## src/rtl/uart_word_arbiter.sv

```systemverilog
// uart_word_arbiter
//
// Purpose:
//   Arbitrates between NREQ requesters that each want to send one 64-bit
//   word as eight bytes to a shared downstream byte transmitter. The
//   winner's word and byte order are latched at grant time. The bytes are
//   then offered one at a time over a valid/ready handshake. The owner gets
//   a one-cycle done pulse when its eighth byte is accepted.
//
// Configuration:
//   UART_ARB_ROUND_ROBIN_EN - when defined, the winner is chosen round-robin
//   by searching upward from the requester after the last winner. When it is
//   undefined, the lowest-index requester wins (fixed priority).
//
// Ports:
//   clk        - rising-edge clock for all state
//   rst_n      - asynchronous active-low reset
//   req        - per-requester send request, held until its done pulse
//   word       - flattened words, requester i at [64*i+63:64*i]
//   big_endian - 1: byte [63:56] first, 0: byte [7:0] first
//   grant      - one-hot owner of the current transfer, zero when idle
//   done       - one-cycle pulse to the owner on its last accepted byte
//   tx_valid   - byte available to the downstream transmitter
//   tx_data    - byte presented with tx_valid
//   tx_ready   - downstream accepts tx_data when tx_valid is high
//   busy       - high while a word is being sent

module uart_word_arbiter #(
    parameter int NREQ = 4
) (
    input  logic               clk,
    input  logic               rst_n,
    input  logic [NREQ-1:0]    req,
    input  logic [NREQ*64-1:0] word,
    input  logic               big_endian,
    output logic [NREQ-1:0]    grant,
    output logic [NREQ-1:0]    done,
    output logic               tx_valid,
    output logic [7:0]         tx_data,
    input  logic               tx_ready,
    output logic               busy
);

    localparam int IDXW = (NREQ > 1) ? $clog2(NREQ) : 1;

    typedef enum logic {
        IDLE = 1'b0,
        SEND = 1'b1
    } state_t;

    state_t          state, state_next;
    logic [2:0]      count, count_next;
    logic [NREQ-1:0] grant_q, grant_next;
    logic [NREQ-1:0] done_q, done_next;
    logic [63:0]     word_q, word_next;
    logic            big_q, big_next;

    logic            win_found;
    logic [IDXW-1:0] win_idx;
    logic [63:0]     win_word;
    logic [2:0]      byte_sel;

`ifdef UART_ARB_ROUND_ROBIN_EN
    logic [IDXW-1:0] last_q, last_next;
`endif

    // Winner selection. Both loops scan from the lowest-priority candidate
    // to the highest, so the last match that gets written is the winner.
    always_comb begin
        win_found = 1'b0;
        win_idx   = '0;
        win_word  = '0;
`ifdef UART_ARB_ROUND_ROBIN_EN
        for (int k = NREQ; k >= 1; k--) begin
            int cand;
            cand = (int'(last_q) + k) % NREQ;
            if (req[cand]) begin
                win_found = 1'b1;
                win_idx   = IDXW'(cand);
            end
        end
`else
        for (int i = NREQ - 1; i >= 0; i--) begin
            if (req[i]) begin
                win_found = 1'b1;
                win_idx   = IDXW'(i);
            end
        end
`endif
        win_word = word[64*int'(win_idx) +: 64];
    end

    // Next-state logic. A grant is held off while done is still high, so
    // there is always at least one idle cycle between two words.
    always_comb begin
        state_next = state;
        count_next = count;
        grant_next = grant_q;
        done_next  = '0;
        word_next  = word_q;
        big_next   = big_q;
`ifdef UART_ARB_ROUND_ROBIN_EN
        last_next  = last_q;
`endif
        case (state)
            IDLE: begin
                if ((done_q == '0) && win_found) begin
                    state_next = SEND;
                    count_next = 3'd0;
                    grant_next = NREQ'(1) << win_idx;
                    word_next  = win_word;
                    big_next   = big_endian;
`ifdef UART_ARB_ROUND_ROBIN_EN
                    last_next  = win_idx;
`endif
                end
            end
            SEND: begin
                if (tx_ready) begin
                    if (count == 3'd7) begin
                        state_next = IDLE;
                        count_next = 3'd0;
                        done_next  = grant_q;
                        grant_next = '0;
                    end else begin
                        count_next = count + 3'd1;
                    end
                end
            end
            default: begin
                state_next = IDLE;
            end
        endcase
    end

    // State register. Reset drops any partial word without a done pulse.
    always_ff @(posedge clk or negedge rst_n) begin
        if (!rst_n) begin
            state   <= IDLE;
            count   <= 3'd0;
            grant_q <= '0;
            done_q  <= '0;
            word_q  <= '0;
            big_q   <= 1'b0;
`ifdef UART_ARB_ROUND_ROBIN_EN
            last_q  <= IDXW'(NREQ - 1);
`endif
        end else begin
            state   <= state_next;
            count   <= count_next;
            grant_q <= grant_next;
            done_q  <= done_next;
            word_q  <= word_next;
            big_q   <= big_next;
`ifdef UART_ARB_ROUND_ROBIN_EN
            last_q  <= last_next;
`endif
        end
    end

    // The outputs come straight from registers. tx_data is forced to zero
    // while idle so that the stale latched word is never visible.
    assign byte_sel = big_q ? (3'd7 - count) : count;
    assign busy     = (state == SEND);
    assign tx_valid = busy;
    assign tx_data  = busy ? word_q[{byte_sel, 3'b000} +: 8] : 8'h00;
    assign grant    = grant_q;
    assign done     = done_q;

endmodule

```

## config.mk

```make
export PLATFORM = asap7
export DESIGN_NAME = uart_word_arbiter
export DESIGN_NICKNAME = d
export VERILOG_FILES = /design/src/rtl/uart_word_arbiter.sv
export SDC_FILE = /design/constraint.sdc
export NUM_CORES = 1
export LEC_CHECK = 0
export BUFFER_PORTS_ARGS = -buffer_cell BUFx2_ASAP7_75t_R
export CORE_ASPECT_RATIO = 0.7
export CORE_MARGIN = 3
export CORE_UTILIZATION = 25
export CORNER = BC
export CTS_CLUSTER_SIZE = 16
export DETAILED_ROUTE_END_ITERATION = 7
export PLACE_DENSITY = 0.52
export SYNTH_ARGS = -nofsm -noshare
export SYNTH_HDL_FRONTEND = slang
export SYNTH_SLANG_ARGS = --single-unit
```

## constraint.sdc

```tcl
# times in ps, capacitances in fF
create_clock -name clk -period 233 [get_ports clk]
set_clock_uncertainty 15 [all_clocks]
set_input_delay 34.95 -clock clk [delete_from_list [all_inputs] [get_ports clk]]
set_output_delay 34.95 -clock clk [all_outputs]
set_load 1 [all_outputs]
```

==> run_results.csv, run 1 <==
group,metric,value,unit
run_status,outcome,"complete, but fails checks",
run_status,violations,"negative setup slack",
synth,ys_types,28,
global_route,grt_pass1_vias,7359,
final_layout,register_area,29.2,µm²
drt,drt_first_pass_iters,4,
power_and_ir_drop,peakVddDrop,9.43,mV
sta,setup_viol,8,
setup_path,start_kind,"flop",
sta,timing.setup.tns,-325,ps
drt,wirelength,3400,µm
setup_path,crit_top_cell,"BUFx3",
cts,cts_tree,"done",
synth,synthCells,573,
final_layout,drive_gt1_frac,0.578,
power_and_ir_drop,cellLeakagePower,57.2,nW
synth,yosysWarnings,1,
synth,synth_top_area_frac,0.352,
cts,clk_latency,42,ps
placed_design,gp_congestion,0.564,
final_layout,fin_nets,1190,
sta,fmax,3620,MHz
drt,vias,7873,
cts,cts.sinks,77,
floorplanning,start_util,0.258,
drt,drc_errors,0,
synth,synth_area,83.0,µm²
global_route,grt_first_pass_wirelength,4740,µm
setup_path,crit_family,"buffers and inverters",
setup_path,max_stage_delay,47,ps
floorplanning,core_area,322,µm²
final_layout,fillers,1573,
drt,via_per_inst,7.56,
floorplanning,num_rows,55,
setup_path,path_buf_inv,3,
drt,wl_per_cell,3.27,µm
placed_design,io_buffers,281,
drt,drt_iter0_drc,255,
drt,m2_length,1260,µm
hold_path,min_path_type,"primary input to async pin",
placed_design,place_hpwl,2850,µm
cts,clk_path_buf_depth,2,
placed_design,pre_cts_slack,-0.619,ps
setup_path,worstPathArrival,226,ps
setup_path,crit_fanout,8,
synth,synth_area_leaders,"DFFASRHQNx1 (35%), AO222x2 (13%), OA21x2 (11%)",
final_layout,area_growth,35.5,%
cts,htreeDepth,3,
global_route,gr-total-overflow,0,
floorplanning,ios,282,
global_route,grt_use_total,0.0666,
sta,hold_viol_final,0,
power_and_ir_drop,powerDensity,32300,nW/µm²
final_layout,multi_input_area,48.2,µm²
final_layout,antenna_cells,0,
synth,syn_area_per_cell,0.145,µm²
cts,root_buffer,"BUFx8",
setup_path,crit_chain,"BUFx3, AND3x1, AOI21x1, BUFx6f, OR2x2, AND4x1, AOI211x1, BUFx3",
setup_path,cp_slowest_cell,"DFFASRHQNx1",
sta,period_share,1.19,
flow_run,maxCapViolCount,0,
synth,yosysSeqAreaShare,0.352,
cts,cts_buffers,9,
sta,min_period,276,ps
drt,ant_nets,0,
synth,synth_ff_type,"DFFASRHQNx1",
setup_path,required,183,ps
cts,clk_transition_reported_paths,13,ps
floorplanning,die_w,27.8,µm
drt,dr_wl_m3,1130,µm
sta,worstMarginPinSlew,105,ps
sta,hold_slack,0.622,ps
setup_path,endpoint_kind,"output port",
sta,rsz0062_at_grt,"yes",
synth,synth_most_common_cell,"OA21x2",
synth,synth_common_cells,"OA21x2 (90), DFFASRHQNx1 (77), NAND2x1 (70), AO222x2 (64), AO22x1 (64)",
global_route,grt_max_degree,67,
synth,synth_top_cell_by_area,"DFFASRHQNx1",
synth,synth-seq-cells,77,
setup_path,critical_path_class,"flop to output port",
sta,drv_slew,0,
sta,slew-limit-headroom,0.672,
sta,setup_slack,-43.4,ps
floorplanning,die_area,590,µm²
synth,async_flop_share,1.00,
floorplanning,die_y,21.2,µm
drt,routed-wl-m4,589,µm
[metrics by stage]
stage          std cells   util  power, mW  area (µm²)
6_report            1041  0.349       3.64         113
3_3_place_gp        1020  0.341       3.21         110
2_1_floorplan        649      -       2.71        86.4
3_5_place_dp        1020  0.341       3.22         110
5_1_grt             1041  0.349       3.79         113
4_1_cts             1041  0.349       3.66         113
[layout make-up]
class | count | area share
Tie cell | 77 | 0.0299
Timing Repair Buffer | 325 | 0.227
Clock buffer | 9 | 0.0140
Clock inverter | 7 | 0.00544
Sequential cell | 77 | 0.259
Tap cell | 110 | 0.0285
Inverter | 19 | 0.00764
Multi-Input combinational cell | 417 | 0.428
[where the power goes]
| part | internal [mW] | total (mW) | switching [mW] |
|---|---|---|---|
| Combinational | 1.24 | 2.15 | 0.915 |
| Clock | 0.194 | 0.401 | 0.208 |
| Sequential | 0.853 | 1.08 | 0.229 |
[repair_timing]
item / 4_1_cts / 5_1_grt
gates cloned: 0 / 0
hold endpoints to repair: 25 / 0
setup endpoints to repair: 8 / 10
pin swaps: 21 / 1
setup buffers: 1 / 0
hold buffers: 4 / 0
gates resized for setup: 8 / 1
[layout by cell type (no fill, tap or decap), types with 2 or more instances in the layout]
cell,count
BUFx2,277
OA21x2,90
DFFASRHQNx1,77
TIEHIx1,77
NAND2x1,69
AO22x1,64
AO222x2,64
AO21x1,47
BUFx3,34
AND2x2,20
INVx1,17
BUFx6f,13
AND3x1,10
AND4x1,10
OR2x2,9
BUFx8,9
OA222x2,8
AOI211x1,8
OR3x1,7
NOR2x1,3
INVx3,3
INVx5,3
INVx2,2
NAND2x2,2
[worst paths after layout]
kind | endpoint | slack (ps) | depth (start not counted) | startpoint
max in group asynchronous | word_q[6] | 143 | 3 | rst_n
hold reg to reg | done[2] | 29 | 2 | grant[2]
setup / recovery | tx_data[0] | -43 | 8 | count[0]
setup reg to reg | word_q[27] | 29 | 6 | done[2]
hold / removal | count[2] | 0.6 | 2 | rst_n
min in group clk | word_q[49] | 7 | 3 | word[49]
[cells by family (layout without fill, tap and decap cells)]
kind of cell           count (synthesis)  in the layout  synth area share
flip-flops                            77             77             0.352
buffers and inverters                 78            360            0.0680
AND/OR/NAND/NOR                      133            133             0.146
AO/OA/AOI/OAI                        284            284             0.434
other                                  1             77          0.000527
[per-layer routing]
| layer | vias up | GRT usage |
|---|---|---|
| M7 | - | 0 |
| M6 | 0 | 0 |
| M5 | 2 | 0.0500 |
| M4 | 180 | 0.0589 |
| M3 | 537 | 0.0896 |
| M2 | 4266 | 0.140 |
| M1 | 2888 | - |
[sequential cells by signal, summed over array words and instances (netlist names)]
name    flops
count       3
busy        1
grant       4
big_q       1
done        4
word_q     64
Note: power is estimated with default switching activity, not from simulation.
==> run 2, diff against run 1 <==
SETUP_SLACK_MARGIN = 40.0   (was default)
==> run_results.csv, run 2 (same netlist as run 1, synthesis figures left out) <==
group,metric,value,unit
floorplanning,die_w,27.8,µm
power_and_ir_drop,cellLeakagePower,76.2,nW
final_layout,fin_nets,1225,
setup_path,required,183,ps
sta,drv_slew,0,
power_and_ir_drop,power.switching,1.63,mW
final_layout,fin_area,124,µm²
floorplanning,ios,282,
global_route,grt_use_total,0.0697,
global_route,grt_first_pass_wirelength,4950,µm
run_status,outcome,"complete, but fails checks",
placed_design,place_area,109,µm²
power_and_ir_drop,power,4.44,mW
hold_path,min_path_type,"primary input to async pin",
floorplanning,core_area,322,µm²
power_and_ir_drop,powerDensity,35800,nW/µm²
setup_path,max_stage_delay,50,ps
cts,root_buffer,"BUFx8",
drt,wirelength,3680,µm
floorplanning,num_rows,55,
sta,min_period,282,ps
cts,htreeDepth,3,
cts,cts_buffers,9,
placed_design,place_hpwl,2890,µm
final_layout,area_growth,49.5,%
setup_path,cp_slowest_cell,"DFFASRHQNx1",
drt,vias,8325,
drt,via_per_inst,7.74,
final_layout,drive_gt1_frac,0.658,
setup_path,endpoint_kind,"output port",
final_layout,largest_reg_flops,64,
floorplanning,start_util,0.258,
final_layout,final_common_cell,"BUFx2",
power_and_ir_drop,comb_power_share,0.643,
power_and_ir_drop,internal-power,2.81,mW
setup_path,crit_top_cell,"BUFx6f",
sta,period_share,1.21,
sta,hold_slack,4.06,ps
sta,slew-limit-headroom,0.679,
setup_path,worstPathArrival,232,ps
cts,clk_transition_reported_paths,14,ps
sta,hold_viol_final,0,
setup_path,start_kind,"flop",
power_and_ir_drop,clkPwrFrac,0.096,
global_route,gr-total-overflow,0,
cts,cts_tree,"done",
final_layout,top_register,"word_q",
flow_run,maxCapViolCount,0,
power_and_ir_drop,peakVddDrop,8.47,mV
final_layout,antenna_cells,0,
sta,setup_slack,-48.8,ps
placed_design,io_buffers,281,
final_layout,fillers,1529,
drt,ant_nets,0,
sta,setup_viol,8,
drt,wl_per_cell,3.42,µm
placed_design,gp_congestion,0.568,
placed_design,pre_cts_slack,-6.87,ps
setup_path,critical_path_class,"flop to output port",
floorplanning,die_y,21.2,µm
power_and_ir_drop,switching_share,0.368,
final_layout,most-common-layout-cells,"BUFx2 (277), OA21x2 (90), DFFASRHQNx1 (77), TIEHIx1 (77)",
sta,worstMarginPinSlew,103,ps
global_route,grt_pass1_vias,7374,
cts,clk_path_buf_depth,2,
cts,clk_latency,42,ps
power_and_ir_drop,power_frac_seq,0.262,
cts,cts.sinks,77,
sta,fmax,3550,MHz
drt,drt_iter0_drc,238,
floorplanning,die_area,590,µm²
setup_path,crit_chain,"BUFx6f, AND3x1, AOI21x1, BUFx6f, OR2x2, AND4x1, AOI211x1, BUFx3",
global_route,grt_max_degree,40,
run_status,violations,"negative setup slack",
drt,drc_errors,0,
setup_path,crit_fanout,8,
sta,rsz0062_at_grt,"yes",
drt,drt_first_pass_iters,4,
run 2: cell count changes in the layout (fill, tap and decap cells not counted), sizes merged:
cell  change
INV       -3
BUF      +38
run 2: timing repair:
action | 4_1_cts | 5_1_grt
cloned | 8 | 9
resized for setup | 90 | 39
pin swaps | 63 | 40
setup endpoints to repair | 26 | 80
setup buffers | 20 | 6
hold buffers | 4 | 0
hold endpoints to repair | 19 | 0
run 2: final cells by class:
type	count	area (µm²)	share of cell area
clock buffer	12	1.95	0.0157
multi-input combinational	417	51.7	0.416
tie	77	3.37	0.0271
tap	110	3.21	0.0258
clock inverter	4	0.379	0.00305
inverter	19	0.904	0.00728
timing repair buffer	360	33.5	0.270
sequential	77	29.2	0.235
run 2: per-layer routing:
| layer | track usage | wire, µm |
|---|---|---|
| M3 | 0.0922 | 1200 |
| M2 | 0.154 | 1380 |
| M5 | 0.0399 | 338 |
| M6 | 0 | 0 |
| M7 | 0 | 0 |
| M4 | 0.0674 | 756 |
run 2: worst max-delay path, delay by kind of cell, from the launching register on:
kind / cells / cell delay, ps
AOI/OAI and AO/OA: 2 / 31
and+or+nand+nor: 3 / 50
DFF: 1 / 50
buffers and inverters: 3 / 56
run 2: worst paths after layout:
path	from	to	slack, ps	depth (start not counted)
setup / recovery	count[0]	tx_data[6]	-49	8
hold / removal	rst_n	word_q[24]	4	3
setup reg to reg	busy	word_q[25]	18	9
hold reg to reg	grant[2]	done[2]	32	2
max in group asynchronous	rst_n	word_q[50]	146	4
min in group clk	word[44]	word_q[44]	7	3
run 2: power by group through the flow:
stage / sequential, mW / clock [mW] / combinational (mW)
finish: 1.16 / 0.425 / 2.85
global route: 1.17 / 0.444 / 2.96
CTS: 1.15 / 0.428 / 2.56
detailed placement: 1.10 / 0 / 2.12
global placement: 1.11 / 0 / 2.12
floorplan: 1.03 / 0 / 1.68
run 2: metrics by stage:
step / TNS, ps / std cells / utilization
after CTS: -363 / 1061 / 0.371
after global routing: -424 / 1076 / 0.385
after floorplan: 0 / 649 / -
final: -360 / 1076 / 0.385
after global placement: -6.48 / 1013 / 0.339
after detailed placement: -16.2 / 1013 / 0.339
==> run 3, diff against run 2 <==
CORE_UTILIZATION = 45   (was 25)
PLACE_DENSITY = 0.8   (was 0.52)
clock period = 360 ps   (was 233 ps; I/O delays follow)
==> run_results.csv, run 3 (same netlist as run 1, synthesis figures left out) <==
group,metric,value,unit
cts,root_buffer,"BUFx4",
setup_path,path_buf_inv,3,
final_layout,area_growth,31.3,%
global_route,gr-total-overflow,0,
global_route,grt_first_pass_wirelength,4460,µm
cts,cts_tree,"done",
placed_design,place_hpwl,2570,µm
final_layout,most-common-layout-cells,"BUFx2 (274), OA21x2 (90), DFFASRHQNx1 (77), TIEHIx1 (77), NAND2x1 (70)",
final_layout,register_area,29.2,µm²
floorplanning,core_area,179,µm²
final_layout,top_register,"word_q",
power_and_ir_drop,power.switching,857,µW
power_and_ir_drop,powerDensity,20900,nW/µm²
sta,timing.setup.tns,0,ps
cts,htreeDepth,3,
sta,hold_viol_final,0,
sta,fmax,3180,MHz
setup_path,crit_chain,"BUFx6f, AND3x1, AOI21x1, BUFx3, OA222x2, OA21x2, AOI211x1, BUFx3",
drt,wirelength,3140,µm
power_and_ir_drop,power_frac_seq,0.304,
floorplanning,ios,282,
drt,ant_nets,0,
sta,min_period,314,ps
placed_design,gp_congestion,0.592,
run_status,outcome,"completed",
cts,clk_path_buf_depth,2,
placed_design,io_buffers,281,
final_layout,antenna_cells,0,
cts,clk_transition_reported_paths,19,ps
drt,drt_iter0_drc,321,
global_route,grt_pass1_vias,7304,
sta,drv_slew,0,
sta,slew-limit-headroom,0.434,
final_layout,largest_reg_flops,64,
drt,dr_wl_m3,1080,µm
floorplanning,die_y,17.4,µm
cts,clk_latency,49,ps
drt,top_layer_used,"M5",
setup_path,cp_slowest_cell,"DFFASRHQNx1",
setup_path,start_kind,"flop",
final_layout,final_common_cell,"BUFx2",
power_and_ir_drop,internal-power,1.43,mW
cts,cts.sinks,77,
drt,wl_per_cell,3.16,µm
setup_path,endpoint_kind,"output port",
power_and_ir_drop,peakVddDrop,10.3,mV
final_layout,multi_input_area,48.2,µm²
drt,drt_first_pass_iters,4,
setup_path,max_stage_delay,56,ps
power_and_ir_drop,switching_share,0.375,
setup_path,crit_family,"compound AO/OA/AOI/OAI gates",
hold_path,min_path_type,"primary input to flop",
placed_design,place_area,106,µm²
setup_path,worstPathArrival,245,ps
final_layout,fin_nets,1171,
drt,m2_length,1010,µm
power_and_ir_drop,comb_power_share,0.596,
final_layout,fin_area,109,µm²
power_and_ir_drop,clkPwrFrac,0.099,
floorplanning,die_area,386,µm²
final_layout,drive_gt1_frac,0.568,
final_layout,fillers,988,
drt,routed-wl-m4,762,µm
drt,via_per_inst,8.08,
setup_path,required,291,ps
global_route,grt_max_degree,66,
power_and_ir_drop,cellLeakagePower,54.2,nW
final_layout,fin_util,0.608,
cts,cts_buffers,9,
sta,setup_viol,0,
sta,period_share,0.873,
floorplanning,start_util,0.463,
sta,worstMarginPinSlew,181,ps
drt,vias,8035,
drt,drc_errors,0,
floorplanning,die_w,22.2,µm
setup_path,crit_fanout,7,
global_route,grt_use_total,0.0925,
floorplanning,num_rows,41,
setup_path,critical_path_class,"flop to output port",
setup_path,crit_top_cell,"BUFx3",
sta,rsz0062_at_grt,"yes",
flow_run,maxCapViolCount,0,
run 3: cell count changes in the layout (fill, tap and decap cells not counted), moves of 3 or more:
cell     before  now
NAND2x1      11   70
BUFx8         9    0
BUFx12f      14    0
NAND2x2      60    1
BUFx3        38   25
BUFx16f       6    0
BUFx2       277  274
OR3x1         4    7
BUFx4         0    9
BUFx6f       24    8
OR3x2         3    0
run 3: timing repair:
item	in CTS	in global routing
setup buffers	7	3
hold buffers	0	0
cloned	0	1
gates resized for setup	0	10
endpoints found under the setup margin	8	8
pin swaps	1	9
run 3: through the flow:
step	setup slack (ps)	power, mW	cells	hold WS, ps
finish	45.5	2.28	994	8.83
global route	38.7	2.36	994	7.19
CTS	42.1	2.24	990	7.42
detailed placement	81.1	1.99	967	32.8
global placement	81.7	1.98	967	32.5
floorplan	121	1.75	649	22.1
run 3: layout make-up:
class | count | area share
Sequential cell | 77 | 0.268
Multi-Input combinational cell | 417 | 0.442
Clock inverter | 4 | 0.00308
Timing Repair Buffer | 306 | 0.213
Tap cell | 82 | 0.0219
Tie cell | 77 | 0.0309
Clock buffer | 12 | 0.0134
Inverter | 19 | 0.00789
run 3: power by group through the flow:
stage	clock (mW)	combinational [mW]	sequential (mW)
floorplan	0	1.09	0.664
global placement	0	1.27	0.708
detailed placement	0	1.28	0.709
CTS	0.227	1.32	0.694
global route	0.236	1.42	0.701
finish	0.226	1.36	0.695
run 3: metal layers:
| layer | global-route usage | up-vias |
|---|---|---|
| M3 | 0.131 | 816 |
| M6 | 0 | 0 |
| M7 | 0 | - |
| M1 | - | 2850 |
| M4 | 0.0978 | 168 |
| M2 | 0.188 | 4201 |
| M5 | 0.0503 | 0 |
run 3: path summary, 6_finish.rpt:
| kind | startpoint | end | slack [ps] | depth (start not counted) |
|---|---|---|---|---|
| max reg2reg | busy | word_q[46] | 114 | 6 |
| min reg2reg | grant[1] | done[1] | 33 | 2 |
| max in group asynchronous | rst_n | word_q[49] | 247 | 2 |
| min in group asynchronous | rst_n | word_q[19] | 10 | 1 |
| min | tx_ready | count[1] | 9 | 2 |
| max | count[0] | tx_data[3] | 46 | 8 |
